**config.mk**
```make
export PLATFORM = asap7
export DESIGN_NAME = imm_gen_stage
export DESIGN_NICKNAME = d
export VERILOG_FILES = /design/src/rtl/core101_pkg.sv /design/src/rtl/imm_extract.sv /design/src/rtl/imm_gen_stage.sv
export SDC_FILE = /design/constraint.sdc
export NUM_CORES = 1
export LEC_CHECK = 0
export ABC_AREA = 0
export BUFFER_PORTS_ARGS = -buffer_cell BUFx3_ASAP7_75t_R
export CAP_MARGIN = 20
export CORE_UTILIZATION = 46
export CORNER = TC
export DETAILED_ROUTE_END_ITERATION = 7
export GPL_TIMING_DRIVEN = 0
export PLACE_DENSITY_LB_ADDON = 0.08
export SYNTH_ARGS = -nofsm -noshare
export SYNTH_HDL_FRONTEND = slang
export SYNTH_HIERARCHICAL = 1
export SYNTH_MINIMUM_KEEP_SIZE = 0
export SYNTH_SLANG_ARGS = --single-unit
```
**constraint.sdc**
```tcl
# times in ps, capacitances in fF
create_clock -name clk_input -period 220 [get_ports clk_input]
set_clock_uncertainty 10 [all_clocks]
set_input_delay 11 -clock clk_input [delete_from_list [all_inputs] [get_ports clk_input]]
set_output_delay 11 -clock clk_input [all_outputs]
set_load 2 [all_outputs]
```
**src/rtl/core101_pkg.sv**
```systemverilog
// Shared Core101 decode constants: base opcodes and immediate format codes.
package core101_pkg;

  // Base opcodes, ins[6:0]
  localparam logic [6:0] OP_LUI    = 7'b0110111;
  localparam logic [6:0] OP_AUIPC  = 7'b0010111;
  localparam logic [6:0] OP_JAL    = 7'b1101111;
  localparam logic [6:0] OP_JALR   = 7'b1100111;
  localparam logic [6:0] OP_BRANCH = 7'b1100011;
  localparam logic [6:0] OP_LOAD   = 7'b0000011;
  localparam logic [6:0] OP_STORE  = 7'b0100011;
  localparam logic [6:0] OP_IMM    = 7'b0010011;
  localparam logic [6:0] OP_IMM32  = 7'b0011011;
  localparam logic [6:0] OP_SYSTEM = 7'b1110011;

  // Immediate format codes carried with every result
  localparam logic [2:0] IMM_FMT_NONE  = 3'd0;
  localparam logic [2:0] IMM_FMT_I     = 3'd1;
  localparam logic [2:0] IMM_FMT_S     = 3'd2;
  localparam logic [2:0] IMM_FMT_B     = 3'd3;
  localparam logic [2:0] IMM_FMT_U     = 3'd4;
  localparam logic [2:0] IMM_FMT_J     = 3'd5;
  localparam logic [2:0] IMM_FMT_SHAMT = 3'd6;
  localparam logic [2:0] IMM_FMT_Z     = 3'd7;

endpackage

```
**src/rtl/imm_extract.sv**
```systemverilog
// Combinational immediate classifier/extender.
// Optional macro IMM_GEN_ZICSR_EN: SYSTEM opcodes with funct3[2]=1 produce
// format Z (uimm in ins[19:15]); without it every SYSTEM encoding is format I.
module imm_extract
  import core101_pkg::*;
#(
  parameter int XLEN = 32
) (
  input  logic [31:0]     ins,
  output logic [2:0]      fmt,
  output logic [XLEN-1:0] value
);

  logic [6:0]         opcode;
  logic [2:0]         funct3;
  logic               is_shift;
  logic [5:0]         shamt;
  logic signed [11:0] imm_i;
  logic signed [11:0] imm_s;
  logic signed [12:0] imm_b;
  logic signed [31:0] imm_u;
  logic signed [20:0] imm_j;

  assign opcode   = ins[6:0];
  assign funct3   = ins[14:12];
  assign is_shift = (funct3 == 3'b001) || (funct3 == 3'b101);

  // Raw fields in standard RISC-V bit placement; the signed type makes the
  // later width cast sign-extend from ins[31].
  assign imm_i = ins[31:20];
  assign imm_s = {ins[31:25], ins[11:7]};
  assign imm_b = {ins[31], ins[7], ins[30:25], ins[11:8], 1'b0};
  assign imm_u = {ins[31:12], 12'b0};
  assign imm_j = {ins[31], ins[19:12], ins[20], ins[30:21], 1'b0};
  // RV64 OP-IMM shifts use a 6-bit shamt; RV32 and the *W shifts use 5 bits.
  assign shamt = ((XLEN == 64) && (opcode == OP_IMM)) ? ins[25:20] : {1'b0, ins[24:20]};

  // Classify the immediate format from the opcode (and funct3 where needed)
  always_comb begin
    fmt = IMM_FMT_NONE;
    case (opcode)
      OP_LUI, OP_AUIPC: fmt = IMM_FMT_U;
      OP_JAL:           fmt = IMM_FMT_J;
      OP_JALR:          fmt = IMM_FMT_I;
      OP_BRANCH:        fmt = IMM_FMT_B;
      OP_LOAD:          fmt = IMM_FMT_I;
      OP_STORE:         fmt = IMM_FMT_S;
      OP_IMM:           fmt = is_shift ? IMM_FMT_SHAMT : IMM_FMT_I;
      OP_IMM32: begin
        // The *W opcodes only exist on RV64
        if (XLEN == 64) fmt = is_shift ? IMM_FMT_SHAMT : IMM_FMT_I;
      end
      OP_SYSTEM: begin
`ifdef IMM_GEN_ZICSR_EN
        fmt = funct3[2] ? IMM_FMT_Z : IMM_FMT_I;
`else
        fmt = IMM_FMT_I;
`endif
      end
      default: fmt = IMM_FMT_NONE;
    endcase
  end

  // Extend the selected field to XLEN; unknown formats yield zero
  always_comb begin
    value = '0;
    case (fmt)
      IMM_FMT_I:     value = XLEN'(imm_i);
      IMM_FMT_S:     value = XLEN'(imm_s);
      IMM_FMT_B:     value = XLEN'(imm_b);
      IMM_FMT_U:     value = XLEN'(imm_u);
      IMM_FMT_J:     value = XLEN'(imm_j);
      IMM_FMT_SHAMT: value = XLEN'(shamt);
      IMM_FMT_Z:     value = XLEN'(ins[19:15]);
      default:       value = '0;
    endcase
  end

endmodule

```
**src/rtl/imm_gen_stage.sv**
```systemverilog
// Registered immediate-generation stage: classify/extend each accepted
// instruction and buffer the result in a DEPTH-entry FIFO.
// Optional macro IMM_GEN_ZICSR_EN (handled inside imm_extract) enables format Z.
//
// Handshake: a transfer happens on a rising edge where valid and ready are both
// high. ins_ready_output depends only on registered occupancy; the producer may
// not make ins_valid_input depend on it combinationally in a way that loops.
// imm_valid_output is high whenever an entry is buffered, and the head entry
// (value/fmt/tag) is held stable until imm_ready_input is seen high with it.
module imm_gen_stage
  import core101_pkg::*;
#(
  parameter int XLEN  = 32,
  parameter int DEPTH = 2,
  parameter int TAG_W = 5
) (
  input  logic                     clk_input,
  input  logic                     rst_input,
  input  logic                     flush_input,
  input  logic [31:0]              ins_input,
  input  logic [TAG_W-1:0]         ins_tag_input,
  input  logic                     ins_valid_input,
  output logic                     ins_ready_output,
  output logic [XLEN-1:0]          imm_value_output,
  output logic [2:0]               imm_fmt_output,
  output logic [TAG_W-1:0]         imm_tag_output,
  output logic                     imm_valid_output,
  input  logic                     imm_ready_input,
  output logic [$clog2(DEPTH):0]   occupancy_output
);

  localparam int PTR_W = $clog2(DEPTH);
  localparam int OCC_W = PTR_W + 1;
  localparam logic [OCC_W-1:0] DEPTH_OCC = OCC_W'(DEPTH);

  typedef struct packed {
    logic [TAG_W-1:0] tag;
    logic [2:0]       fmt;
    logic [XLEN-1:0]  value;
  } entry_t;

  entry_t           mem [DEPTH];
  entry_t           new_entry;
  entry_t           head;
  logic [PTR_W-1:0] wr_ptr;
  logic [PTR_W-1:0] rd_ptr;
  logic [OCC_W-1:0] occ;
  logic             push;
  logic             pop;
  logic [2:0]       ext_fmt;
  logic [XLEN-1:0]  ext_value;

  imm_extract #(.XLEN(XLEN)) u_extract (
    .ins   (ins_input),
    .fmt   (ext_fmt),
    .value (ext_value)
  );

  assign new_entry = '{tag: ins_tag_input, fmt: ext_fmt, value: ext_value};

  // Ready and valid come from registered occupancy only, so a pop in the same
  // cycle never frees a slot for a push while full.
  assign ins_ready_output = (occ < DEPTH_OCC);
  assign imm_valid_output = (occ != '0);
  assign push             = ins_valid_input && ins_ready_output && !flush_input;
  assign pop              = imm_valid_output && imm_ready_input && !flush_input;

  // Pointers and occupancy; flush and reset empty the FIFO and win over push/pop.
  // Pointers wrap naturally because DEPTH is a power of two.
  always_ff @(posedge clk_input) begin
    if (rst_input || flush_input) begin
      wr_ptr <= '0;
      rd_ptr <= '0;
      occ    <= '0;
    end else begin
      if (push) wr_ptr <= wr_ptr + PTR_W'(1);
      if (pop)  rd_ptr <= rd_ptr + PTR_W'(1);
      case ({push, pop})
        2'b10:   occ <= occ + OCC_W'(1);
        2'b01:   occ <= occ - OCC_W'(1);
        default: occ <= occ;
      endcase
    end
  end

  // Storage write; contents need no reset because the head is masked when empty
  always_ff @(posedge clk_input) begin
    if (push && !rst_input) mem[wr_ptr] <= new_entry;
  end

  // Head outputs are forced to zero whenever nothing is buffered
  always_comb begin
    head = '0;
    if (imm_valid_output) head = mem[rd_ptr];
  end

  assign imm_value_output = head.value;
  assign imm_fmt_output   = head.fmt;
  assign imm_tag_output   = head.tag;
  assign occupancy_output = occ;

endmodule

```
**asap7_excerpts/config.mk**
```make
# Excerpt of asap7/config.mk
# The design's config.mk overrides what is set with ?=.
export DONT_USE_CELLS          = *x1p*_ASAP7* *xp*_ASAP7*
export DONT_USE_CELLS          += SDF* ICG*
export IO_PLACER_H             ?= M4
export IO_PLACER_V             ?= M5
export MIN_ROUTING_LAYER       ?= M2
export MIN_CLK_ROUTING_LAYER   ?= M4
export MAX_ROUTING_LAYER       ?= M7
```
**asap7_excerpts/tech.lef**
```lef
# Excerpt of asap7/lef/asap7_tech_1x_201209.lef
LAYER M2
  TYPE ROUTING ;
  DIRECTION HORIZONTAL ;
  WIDTH 0.018 ;
  PITCH 0.045 0.036 ;
END M2
LAYER M3
  TYPE ROUTING ;
  DIRECTION VERTICAL ;
  PITCH 0.036 ;
  WIDTH 0.018 ;
END M3
LAYER M4
  TYPE ROUTING ;
  DIRECTION HORIZONTAL ;
  PITCH 0.048 ;
  WIDTH 0.024 ;
END M4
LAYER M5
  TYPE ROUTING ;
  DIRECTION VERTICAL ;
  PITCH 0.048 ;
  WIDTH 0.024 ;
END M5
LAYER M6
  TYPE ROUTING ;
  DIRECTION HORIZONTAL ;
  PITCH 0.064 ;
  WIDTH 0.032 ;
END M6
LAYER M7
  TYPE ROUTING ;
  DIRECTION VERTICAL ;
  PITCH 0.064 ;
  WIDTH 0.032 ;
  TYPE ROUTING ;
  DIRECTION VERTICAL ;
END M7
# Excerpt of asap7/lef/asap7sc7p5t_28_R_1x_220121a.lef
SITE asap7sc7p5t
  CLASS CORE ;
  SIZE 0.054 BY 0.270 ;
END asap7sc7p5t
```
**asap7_excerpts/setRC.tcl**
```tcl
# Excerpt of asap7/setRC.tcl
# kohm/um and fF/um, for estimates until the routed wires are extracted.
set_layer_rc -layer M2 -resistance 4.62311E-02 -capacitance 1.84542E-01
set_layer_rc -layer M3 -resistance 3.63251E-02 -capacitance 1.53955E-01
set_layer_rc -layer M4 -resistance 2.03083E-02 -capacitance 1.89434E-01
set_layer_rc -layer M5 -resistance 1.93005E-02 -capacitance 1.71593E-01
set_layer_rc -layer M6 -resistance 1.18619E-02 -capacitance 1.76146E-01
set_layer_rc -layer M7 -resistance 1.25311E-02 -capacitance 1.47030E-01
set_wire_rc -signal -resistance 3.23151E-02 -capacitance 1.73323E-01
set_wire_rc -clock -resistance 5.13971E-02 -capacitance 1.44549E-01
```
**asap7_excerpts/cells.lib**
```liberty
/* Excerpt of the cell library that the flow read, with its values unchanged. It holds, for a
   selection of cell families, the type with the most instances after synthesis of the first run.
   Some cells of the worst setup path after synthesis of the first run are included. Delay tables
   are given for some arcs of that path, cut to the rows and columns near its slews and loads. Of an
   arc's conditions, only those that set its delay on the path are kept. Further tables are
   examples, with their first few index points only. Units and nominal conditions, the same in each
   file, are given once. Everything else is left out. */
/* asap7/lib/NLDM/asap7sc7p5t_AO_RVT_TT_nldm_211120.lib.gz */
library (asap7sc7p5t_AO_RVT_TT_nldm_211120) {
  delay_model : table_lookup;
  capacitive_load_unit (1,ff);
  leakage_power_unit : "1pW";
  time_unit : "1ps";
  voltage_unit : "1V";
  input_threshold_pct_fall : 50;
  input_threshold_pct_rise : 50;
  nom_temperature : 25;
  nom_voltage : 0.7;
  output_threshold_pct_fall : 50;
  output_threshold_pct_rise : 50;
  slew_lower_threshold_pct_fall : 10;
  slew_lower_threshold_pct_rise : 10;
  slew_upper_threshold_pct_fall : 90;
  slew_upper_threshold_pct_rise : 90;
  operating_conditions (PVT_0P7V_25C) {
    process : 1;
    temperature : 25;
    voltage : 0.7;
  }
  lu_table_template (delay_template_7x7_x1) {
    variable_1 : input_net_transition;
    variable_2 : total_output_net_capacitance;
  }
  cell (AO21x2_ASAP7_75t_R) {
    area : 0.10206;
    leakage_power () {
      value : 173.034;
    }
    pin (Y) {
      direction : output;
      function : "(A1 * A2) + (B)";
      max_capacitance : 92.16;
      timing () {
        related_pin : "B";
        timing_sense : positive_unate;
        timing_type : combinational;
        when : "(!A1 * A2)";
        cell_rise (delay_template_7x7_x1) {
          index_1 ("10, 20, 40");
          index_2 ("1.44, 2.88");
          values ( \
            "17.4474, 20.7418", \
            "20.6927, 23.9607", \
            "25.7721, 29.0122" \
          );
        }
      }
    }
    pin (A1) {
      direction : input;
      capacitance : 0.556339;
      rise_capacitance : 0.556339;
      fall_capacitance : 0.548766;
    }
    pin (A2) {
      direction : input;
      capacitance : 0.5718;
      rise_capacitance : 0.5718;
      fall_capacitance : 0.571398;
    }
    pin (B) {
      direction : input;
      capacitance : 0.572446;
      rise_capacitance : 0.565206;
      fall_capacitance : 0.572446;
    }
  }
}
/* asap7/lib/NLDM/asap7sc7p5t_INVBUF_RVT_TT_nldm_220122.lib.gz */
library (asap7sc7p5t_INVBUF_RVT_TT_nldm_211120) {
  lu_table_template (delay_template_7x7_x1) {
    variable_1 : input_net_transition;
    variable_2 : total_output_net_capacitance;
  }
  cell (BUFx3_ASAP7_75t_R) {
    area : 0.08748;
    pin (Y) {
      direction : output;
      function : "A";
      max_capacitance : 92.16;
      timing () {
        related_pin : "A";
        timing_sense : positive_unate;
        timing_type : combinational;
        cell_rise (delay_template_7x7_x1) {
          index_1 ("5, 10, 20");
          index_2 ("2.88, 5.76, 11.52");
          values ( \
            "17.743, 21.9643, 29.8402", \
            "19.5031, 23.7218, 31.6066", \
            "22.7706, 26.961, 34.7612" \
          );
        }
      }
    }
    pin (A) {
      direction : input;
      capacitance : 0.62959;
      rise_capacitance : 0.62959;
      fall_capacitance : 0.629566;
    }
  }
  cell (INVx1_ASAP7_75t_R) {
    area : 0.04374;
    leakage_power () {
      value : 51.1588;
    }
    pin (Y) {
      direction : output;
      function : "!A";
      max_capacitance : 46.08;
    }
    pin (A) {
      direction : input;
      capacitance : 0.619928;
      rise_capacitance : 0.619928;
      fall_capacitance : 0.619647;
    }
  }
}
/* asap7/lib/NLDM/asap7sc7p5t_OA_RVT_TT_nldm_211120.lib.gz */
library (asap7sc7p5t_OA_RVT_TT_nldm_211120) {
  power_lut_template (power_template_7x7_x1) {
    variable_1 : input_transition_time;
    variable_2 : total_output_net_capacitance;
  }
  cell (OA21x2_ASAP7_75t_R) {
    area : 0.10206;
    leakage_power () {
      value : 177.822;
    }
    pin (Y) {
      direction : output;
      function : "(A1 * B) + (A2 * B)";
      max_capacitance : 92.16;
      internal_power () {
        related_pin : "B";
        when : "(!A1 * A2)";
        rise_power (power_template_7x7_x1) {
          index_1 ("5, 10, 20");
          index_2 ("1.44, 2.88");
          values ( \
            "0.171632, 0.179926", \
            "0.167973, 0.176017", \
            "0.163838, 0.167562" \
          );
        }
      }
    }
    pin (A1) {
      direction : input;
      capacitance : 0.554684;
      rise_capacitance : 0.547145;
      fall_capacitance : 0.554684;
    }
    pin (A2) {
      direction : input;
      capacitance : 0.584891;
      rise_capacitance : 0.583924;
      fall_capacitance : 0.584891;
    }
    pin (B) {
      direction : input;
      capacitance : 0.572654;
      rise_capacitance : 0.572654;
      fall_capacitance : 0.565111;
    }
  }
}
/* asap7/lib/NLDM/asap7sc7p5t_SEQ_RVT_TT_nldm_220123.lib */
library (asap7sc7p5t_SEQ_RVT_TT_nldm_220123) {
  power_lut_template (passive_power_template_7x1) {
    variable_1 : input_transition_time;
  }
  cell (DFFHQNx1_ASAP7_75t_R) {
    area : 0.2916;
    leakage_power () {
      value : 229.737;
    }
    pin (QN) {
      direction : output;
      function : "IQN";
      max_capacitance : 46.08;
    }
    pin (CLK) {
      direction : input;
      capacitance : 0.474736;
      rise_capacitance : 0.474467;
      fall_capacitance : 0.474736;
      internal_power () {
        when : "(!D * !QN)";
        fall_power (passive_power_template_7x1) {
          index_1 ("5, 10, 20");
          values ( \
            "0.573837, 0.570405, 0.564506" \
          );
        }
      }
    }
    pin (D) {
      direction : input;
      capacitance : 0.558822;
      rise_capacitance : 0.558822;
      fall_capacitance : 0.555706;
    }
    ff (IQN,IQNN) {
      clocked_on : "CLK";
      next_state : "!D";
    }
  }
}
/* asap7/lib/NLDM/asap7sc7p5t_SIMPLE_RVT_TT_nldm_211120.lib.gz */
library (asap7sc7p5t_SIMPLE_RVT_TT_nldm_211120) {
  lu_table_template (delay_template_7x7_x1) {
    variable_1 : input_net_transition;
    variable_2 : total_output_net_capacitance;
  }
  cell (AND2x2_ASAP7_75t_R) {
    area : 0.08748;
    pin (Y) {
      direction : output;
      function : "(A * B)";
      max_capacitance : 92.16;
      timing () {
        related_pin : "B";
        timing_sense : positive_unate;
        timing_type : combinational;
        cell_rise (delay_template_7x7_x1) {
          index_1 ("5, 10, 20");
          index_2 ("1.44, 2.88, 5.76");
          values ( \
            "19.3874, 22.9997, 29.2926", \
            "21.042, 24.6474, 30.9179", \
            "24.0901, 27.6689, 33.958" \
          );
        }
      }
    }
    pin (A) {
      direction : input;
      capacitance : 0.483326;
      rise_capacitance : 0.483326;
      fall_capacitance : 0.470103;
    }
    pin (B) {
      direction : input;
      capacitance : 0.526322;
      rise_capacitance : 0.526025;
      fall_capacitance : 0.526322;
    }
  }
  cell (AND3x1_ASAP7_75t_R) {
    area : 0.08748;
    pin (Y) {
      direction : output;
      function : "(A * B * C)";
      max_capacitance : 46.08;
      timing () {
        related_pin : "C";
        timing_sense : positive_unate;
        timing_type : combinational;
        cell_rise (delay_template_7x7_x1) {
          index_1 ("5, 10");
          index_2 ("1.44, 2.88");
          values ( \
            "27.0503, 33.5195", \
            "28.0267, 34.4878" \
          );
        }
      }
    }
    pin (A) {
      direction : input;
      capacitance : 0.589755;
      rise_capacitance : 0.589102;
      fall_capacitance : 0.589755;
    }
    pin (B) {
      direction : input;
      capacitance : 0.553015;
      rise_capacitance : 0.553015;
      fall_capacitance : 0.541101;
    }
    pin (C) {
      direction : input;
      capacitance : 0.55229;
      rise_capacitance : 0.55229;
      fall_capacitance : 0.539277;
    }
  }
  cell (NAND2x1_ASAP7_75t_R) {
    area : 0.08748;
    leakage_power () {
      value : 91.2355;
    }
    pin (Y) {
      direction : output;
      function : "(!A) + (!B)";
      max_capacitance : 46.08;
    }
    pin (A) {
      direction : input;
      capacitance : 0.990183;
      rise_capacitance : 0.990183;
      fall_capacitance : 0.953971;
    }
    pin (B) {
      direction : input;
      capacitance : 0.990331;
      rise_capacitance : 0.988843;
      fall_capacitance : 0.990331;
    }
  }
  cell (OR2x2_ASAP7_75t_R) {
    area : 0.08748;
    pin (Y) {
      direction : output;
      function : "(A) + (B)";
      max_capacitance : 92.16;
      timing () {
        related_pin : "A";
        timing_sense : positive_unate;
        timing_type : combinational;
        cell_rise (delay_template_7x7_x1) {
          index_1 ("10, 20, 40, 80");
          index_2 ("1.44, 2.88");
          values ( \
            "20.4722, 23.8963", \
            "23.8738, 27.2537", \
            "29.8404, 33.2585", \
            "38.0545, 41.5903" \
          );
        }
      }
    }
    pin (A) {
      direction : input;
      capacitance : 0.506717;
      rise_capacitance : 0.495458;
      fall_capacitance : 0.506717;
    }
    pin (B) {
      direction : input;
      capacitance : 0.520764;
      rise_capacitance : 0.520764;
      fall_capacitance : 0.519559;
    }
  }
  cell (OR3x1_ASAP7_75t_R) {
    area : 0.08748;
    pin (Y) {
      direction : output;
      function : "(A) + (B) + (C)";
      max_capacitance : 46.08;
      timing () {
        related_pin : "A";
        timing_sense : positive_unate;
        timing_type : combinational;
        cell_rise (delay_template_7x7_x1) {
          index_1 ("10, 20, 40");
          index_2 ("0.72, 1.44, 2.88");
          values ( \
            "14.9804, 18.0349, 23.8598", \
            "17.8554, 20.9173, 26.7486", \
            "21.6362, 24.7738, 30.6284" \
          );
        }
      }
    }
    pin (A) {
      direction : input;
      capacitance : 0.591509;
      rise_capacitance : 0.591509;
      fall_capacitance : 0.589412;
    }
    pin (B) {
      direction : input;
      capacitance : 0.553062;
      rise_capacitance : 0.541743;
      fall_capacitance : 0.553062;
    }
    pin (C) {
      direction : input;
      capacitance : 0.553348;
      rise_capacitance : 0.540973;
      fall_capacitance : 0.553348;
    }
  }
}
```
* Use of the excerpt's cells after synthesis of the first run
** Instances and area
- INVx1 :: count 88, area of all instances 3.849 um2
- DFFHQNx1 :: count 85, area of all instances 24.786 um2
- OA21x2 :: count 54, area of all instances 5.511 um2
- AO21x2 :: count 51, area of all instances 5.205 um2
- NAND2x1 :: count 44, area of all instances 3.849 um2
- AND2x2 :: count 5, area of all instances 0.437 um2
- BUFx3 :: count 5, area of all instances 0.437 um2
- AND3x1 :: count 4, area of all instances 0.350 um2
- OR2x2 :: count 3, area of all instances 0.262 um2
- OR3x1 :: count 2, area of all instances 0.175 um2
- types not in the excerpt (24) :: count 208, area of all instances 21.855 um2
- all cells :: count 549, area of all instances 66.718 um2

* Worst setup path after synthesis of the first run, arc by arc
Ideal clock, no wire load.
** Launch
- Path kind :: in2reg
- Arrival at the input port :: 11.0 ps
** Arcs
- AND3x1 :: timing arc C -> Y, edges rise -> rise, slew at the input 0.0 ps, fanout 4, output load 2.16 fF, arc delay 29.3 ps, arrival at the output 40.3 ps
- AND4x1 :: timing arc D -> Y, edges rise -> rise, slew at the input 24.8 ps, fanout 6, output load 3.41 fF, arc delay 46.1 ps, arrival at the output 86.4 ps
- OR2x2 :: timing arc A -> Y, edges rise -> rise, slew at the input 37.4 ps, fanout 1, output load 0.63 fF, arc delay 27.1 ps, arrival at the output 113.5 ps
- BUFx3 :: timing arc A -> Y, edges rise -> rise, slew at the input 8.6 ps, fanout 10, output load 5.77 fF, arc delay 23.2 ps, arrival at the output 136.8 ps
- OR3x1 :: timing arc A -> Y, edges rise -> rise, slew at the input 21.0 ps, fanout 1, output load 0.53 fF, arc delay 17.2 ps, arrival at the output 154.0 ps
- AND2x2 :: timing arc B -> Y, edges rise -> rise, slew at the input 8.4 ps, fanout 2, output load 1.09 fF, arc delay 19.6 ps, arrival at the output 173.6 ps
- AND4x1 :: timing arc B -> Y, edges rise -> rise, slew at the input 10.4 ps, fanout 1, output load 0.57 fF, arc delay 28.3 ps, arrival at the output 201.9 ps
- AO21x2 :: timing arc B -> Y, edges rise -> rise, slew at the input 13.6 ps, fanout 1, output load 0.56 fF, arc delay 16.6 ps, arrival at the output 218.5 ps
** End of the path
- Arrival time :: 218.5 ps
- Data required time :: 193.0 ps
- Path slack :: -25.5 ps

==> impl_metrics.ini, run 1 <==
[status]
status = complete, but fails checks
violations = negative setup slack

[critical_path]
cp_common_cell = BUFx6f
crit_cells = 4
path_max_fanout = 10
critPathBufInv = 2
ff2ff_path_depth = 6
worst_ep_required_time_ps = 199
slowest_delay_ps = 69
path_delay_family = flip-flops
cp-end-kind = output pin
startpoint_type = register
arrival_ps = 246
crit_slowest_cell = DFFHQNx2
path_class = register to output pin
path_cells = NAND2x2 -> BUFx6f -> OA211x2 -> BUFx6f

[cts]
cts_sinks = 85
clk_pin_slew_ps = 26
htree_levels = 3
clock_path_buffers = 2
clock_latency_ps = 64
tritoncts = done
cts_root_buf = BUFx4
cts_made_buffers = 9

[yosys]
synthMostInstantiatedCell = INVx1
avgSynthCellArea_um2 = 0.1215
syn_inst = 549
synthesis.area_um2 = 66.72
synthArstFlopShare = 0
synth_top_area_cell = DFFHQNx1
synth_area_leaders = DFFHQNx1 37%, OA21x2 8.3%, AO21x2 7.8%
synth-seq-cells = 85
synth_cell_types = 34
synth_top_area_frac = 0.3715
yosysWarnings = 33
synthesis.nets = 591
synth_commonest_cells = 88 x INVx1, 85 x DFFHQNx1, 54 x OA21x2
yosysSeqAreaShare = 0.3715
synth_ff_type = DFFHQNx1

[die]
die_x_um = 14.04
core-area_um2 = 142.4
start_util = 0.4685
die_area_um2 = 197.2
row_count = 44
die_h_um = 14.04
ios = 86

[timing]
max_slew_margin = 0.7424
drv_slew = 0
fin_crit_ps = 267.3
hold_viol = 0
rsz0062_at_grt = yes
setup-violations-final = 125
finalWorstSetupSlack_ps = -47.35
fin_crit_sh = 1.215
setup_tns_ps = -3837
tightest_slew_ps = 82.43
clock.fmax_mhz = 3740

[cells_and_area]
syn_to_final_growth_pct = 32.47
nFillCells = 767
post-route-util = 0.6206
multi_input_area_um2 = 33.81
diodes = 0
drive_gt1_frac = 0.5428
fin_area_um2 = 88.38
final-seq-area_um2 = 24.82
layout.nets = 751
fin_cells = 801

[global_route]
grt_usage = 0.1027
grt_overflow = 0
grt_pass1_wl_um = 2538
grt_pass1_vias = 5199
grt_max_degree = 13

[routing]
wire_per_inst_um = 2.136
wl_m3_um = 808
route.m4.wl_um = 170
routed.top_layer = M5
wl_m2_um = 678
drtAntennaViolNets = 0
via_count = 5666
avgViaCountPerCell = 7.074
drcViolationCount = 0
first_pass_iters = 4
drt-total-wl_um = 1711
drt_iter0_drc = 79

[power_and_ir_drop]
power_density_nw_per_um2 = 13280
pwr-share-clk = 0.239
switching_share = 0.2608
leakagePower_nw = 105.1
internal_power_mw = 0.8678
irDropWorstVdd_mv = 3.529
p_switching_mw = 0.3062
power_frac_comb = 0.239
seq_power_share = 0.523

[placement]
port_buffers = 85
globalplace.congestion = 0.5631
hpwlAfterDp_um = 1183
dpl_cell_area_um2 = 77.06
placed_cells = 722

[hold_path]
min_path_type = input pin to register
holdPathStages = 5

[job]
maxCapViolCount = 0
==> final timing paths <==
kind | slack (ps) | start | endpoint
setup / recovery | -47 | occupancy_output[1]$_SDFFE_PP0P_ | imm_value_output[5]
hold reg to reg | 57 | mem[1][21]$_DFFE_PP_ | mem[1][21]$_DFFE_PP_
hold / removal | 3 | ins_tag_input[3] | mem[0][38]$_DFFE_PP_
setup reg to reg | -28 | occupancy_output[1]$_SDFFE_PP0P_ | mem[0][5]$_DFFE_PP_
==> sequential cells by signal, indices dropped and copies added (netlist names), named ones only <==
register	cells
mem	80
occupancy_output	2
rd_ptr	1
wr_ptr	1
==> final cells by class <==
cell class / count / share of cell area
multi-input cells: 325 / 0.3825
clock buffers: 15 / 0.01831
flip-flops and latches: 85 / 0.2808
plain buffers: 46 / 0.06714
well taps: 88 / 0.02903
repair buffers: 152 / 0.1749
inverters: 90 / 0.04734
==> worst min-delay path, delay by kind of cell <==
kind / cells / cell delay [ps]
buffers and inverters: 3 / 49
AOI/OAI and AO/OA: 1 / 19
and+or+nand+nor: 1 / 15
==> logic make-up after synthesis <==
kind of cell | Yosys count | share of synthesized area
and+or+nand+nor | 152 | 0.2238
AOI/OAI and AO/OA | 172 | 0.2760
buffers and inverters | 139 | 0.1263
DFF | 85 | 0.3715
xor gates and xnor gates | 1 | 0.002404
==> layer usage <==
| layer | GRT usage | vias up |
|---|---|---|
| M7 | 0 | - |
| M6 | 0 | 0 |
| M5 | 0.03252 | 0 |
| M4 | 0.02570 | 64 |
| M3 | 0.2022 | 376 |
| M2 | 0.2393 | 2992 |
| M1 | - | 2234 |
==> placed cells by master, fill, tap and decap left out, types with 2 or more instances in the layout <==
| cell type | synthesis | layout |
|---|---|---|
| INVx1 | 88 | 86 |
| DFFHQNx1 | 85 | 83 |
| BUFx3 | 5 | 78 |
| BUFx6f | 10 | 59 |
| BUFx2 | 34 | 55 |
| OA21x2 | 54 | 54 |
| AO21x2 | 51 | 51 |
| NAND2x1 | 44 | 43 |
| AND4x1 | 42 | 41 |
| OR4x1 | 41 | 41 |
| OA211x2 | 40 | 40 |
| AO21x1 | 14 | 14 |
| BUFx4 | 0 | 9 |
| BUFx12f | 0 | 8 |
| AO22x1 | 5 | 5 |
| AND2x4 | 3 | 4 |
| AND2x2 | 5 | 4 |
| OR2x2 | 3 | 3 |
| NOR2x1 | 3 | 3 |
| AND3x1 | 4 | 3 |
| BUFx4f | 0 | 3 |
| INVx4 | 0 | 2 |
| NAND2x2 | 1 | 2 |
| AND3x4 | 1 | 2 |
| OR3x1 | 2 | 2 |
| AOI21x1 | 2 | 2 |
| DFFHQNx2 | 0 | 2 |
| AND4x2 | 1 | 2 |
==> power by group through the flow <==
| stage | clock network (mW) | registers [mW] | logic, mW |
|---|---|---|---|
| 6_report | 0.280 | 0.614 | 0.280 |
| 5_1_grt | 0.295 | 0.617 | 0.294 |
| 4_1_cts | 0.281 | 0.614 | 0.267 |
| 3_5_place_dp | 0 | 0.634 | 0.248 |
| 3_3_place_gp | 0 | 0.634 | 0.247 |
| 2_1_floorplan | 0 | 0.631 | 0.199 |
==> per-stage QoR <==
stage | power (mW) | worst slack (ps) | hold slack, ps
2_1_floorplan | 0.8309 | -20.64 | 21.37
3_3_place_gp | 0.8803 | -58.29 | 40.30
3_5_place_dp | 0.8828 | -59.96 | 40.42
4_1_cts | 1.162 | -48.96 | 1.669
5_1_grt | 1.206 | -56.76 | 0.7298
6_report | 1.174 | -47.35 | 3.316
==> what timing repair did <==
action,4_1_cts,5_1_grt
hold buffers,42,0
endpoints found under the setup margin,121,123
pin swaps,1,11
hold endpoints to repair,52,0
resized for setup,44,67
setup buffers,2,16
cloned,0,8
(Power assumes the default switching activity.)
==> run 2, diff against run 1 <==
Settings changed: CELL_PAD_IN_SITES_DETAIL_PLACEMENT set to 2, CELL_PAD_IN_SITES_GLOBAL_PLACEMENT set to 2, CORE_UTILIZATION 46 to 34, CTS_BUF_LIST set to BUFx4_ASAP7_75t_R.
==> run 2 against run 1 <==
Effect of this change:
- power decreased by 1.7%
- routed wire length increased by 21%
- cell count increased by 0.62%
- global-route usage decreased by 0.68 points
- sequential share of layout area increased by 0.71 points
- register-to-register slack improved by 13 ps
- core utilization decreased by 17 points
- hold slack improved by 0.53 ps
- first-iteration DRC count increased by 34%
- the run still ends with negative setup slack unresolved
- maximum frequency decreased by 2.7%
==> impl_metrics.ini, run 2 (synthesis gave the netlist of run 1 again) <==
[cells_and_area]
regMostFlops = mem
diodes = 0
layout.nets = 741
mostFrequentLayoutCells = 87 x INVx1, 83 x DFFHQNx1, 76 x BUFx3
drive_gt1_frac = 0.5355
syn_to_final_growth_pct = 29.20
fin_area_um2 = 86.20
final_common_cell = INVx1
largest_reg_flops = 80

[cts]
clock_path_buffers = 2
cts_made_buffers = 9
cts_sinks = 85
cts_root_buf = BUFx4
htree_levels = 3
tritoncts = done
clock_latency_ps = 66
clk_pin_slew_ps = 28

[routing]
wl_m3_um = 1023
drt_iter0_drc = 106
route.m4.wl_um = 97
drtAntennaViolNets = 0
drcViolationCount = 0
avgViaCountPerCell = 7.078
via_count = 5705
wire_per_inst_um = 2.560
drt-total-wl_um = 2063
first_pass_iters = 4
wl_m2_um = 886

[placement]
dpl_cell_area_um2 = 77.46
globalplace.congestion = 0.5630
port_buffers = 85
hpwlAfterDp_um = 1478

[die]
die_area_um2 = 256.3
start_util = 0.3478
ios = 86
die_x_um = 16.01
core-area_um2 = 191.8
die_h_um = 16.01
row_count = 51

[critical_path]
startpoint_type = register
worst_ep_required_time_ps = 199
critPathBufInv = 3
cp-end-kind = output pin
crit_slowest_cell = DFFHQNx1
arrival_ps = 254
path_cells = BUFx6f -> BUFx12f -> NAND2x1 -> OA211x2 -> BUFx3
path_class = register to output pin
path_max_fanout = 10
slowest_delay_ps = 58
path_delay_family = buffers and inverters

[power_and_ir_drop]
power_density_nw_per_um2 = 13380
total_power_mw = 1.154
irDropWorstVdd_mv = 3.522
leakagePower_nw = 98.08

[timing]
fin_crit_sh = 1.249
fin_crit_ps = 274.8
hold_viol = 0
setup-violations-final = 122
drv_slew = 0
setup_tns_ps = -3013
tightest_slew_ps = 94.21
finalWorstSetupSlack_ps = -54.77
rsz0062_at_grt = yes
clock.fmax_mhz = 3639
max_slew_margin = 0.7056

[global_route]
grt_usage = 0.09597
grt_max_degree = 14
grt_pass1_vias = 5823
grt_pass1_wl_um = 3097
grt_overflow = 0

[hold_path]
min_path_type = input pin to register

[status]
violations = negative setup slack
status = complete, but fails checks

[job]
maxCapViolCount = 0
-- run 2: routing by layer --
layer	part of all wire	vias to the layer above	GRT usage
M1	-	2215	-
M2	0.43	3213	0.2182
M3	0.50	216	0.1988
M4	0.047	61	0.01966
M5	0.027	0	0.02700
M6	0	0	0
M7	0	-	0
-- run 2: final timing paths --
check,startpoint,cells past startpoint,slack (ps),end
max,register,5,-55,imm_value_output[4]
min,ins_tag_input[4],5,4,mem[0][39]$_DFFE_PP_
max reg2reg,occupancy_output[1]$_SDFFE_PP0P_,6,-15,mem[1][3]$_DFFE_PP_
min reg2reg,mem[1][27]$_DFFE_PP_,2,57,mem[1][27]$_DFFE_PP_
-- run 2: final cells by class --
cell class              count  area (um^2)
plain buffers              49        5.788
inverters                  90        4.141
flip-flops and latches     85        24.82
repair buffers            139        13.30
clock inverters             6       0.4082
fillers                  1266        105.6
well taps                 102        2.974
multi-input cells         325        33.75
clock buffers              10        1.021
-- run 2: metrics by stage --
step / std cells / utilization / setup slack (ps) / hold slack (ps)
global route: 806 / 0.4493 / -64.13 / 0.2043
global placement: 736 / 0.4038 / -61.86 / 40.51
CTS: 800 / 0.4418 / -52.71 / 0.3325
finish: 806 / 0.4493 / -54.77 / 3.849
detailed placement: 736 / 0.4038 / -62.68 / 41.21
floorplan: 549 / - / -20.64 / 21.37
-- run 2: repair_timing --
| item | CTS | global route |
|---|---|---|
| cloned | 0 | 2 |
| gates resized for setup | 63 | 19 |
| setup buffers | 3 | 4 |
| pin swaps | 2 | 3 |
| hold buffers | 45 | 1 |
| hold endpoints to repair | 54 | 1 |
| endpoints found under the setup margin | 122 | 123 |
-- run 2: report_power, final --
| group | leakage [nW] | switching (mW) | internal, mW | total, mW |
|---|---|---|---|---|
| clock network | 1.60 | 0.168 | 0.0909 | 0.259 |
| logic | 77.2 | 0.129 | 0.151 | 0.280 |
| registers | 19.2 | 0.0277 | 0.586 | 0.614 |
-- run 2: worst register-to-register path, stage delays in order (launching register included) --
cell and delay, ps:
DFFHQNx2 70, BUFx3 32, NAND2x2 19, BUFx6f 21, BUFx3 26, OR4x1 24
OA21x2 22
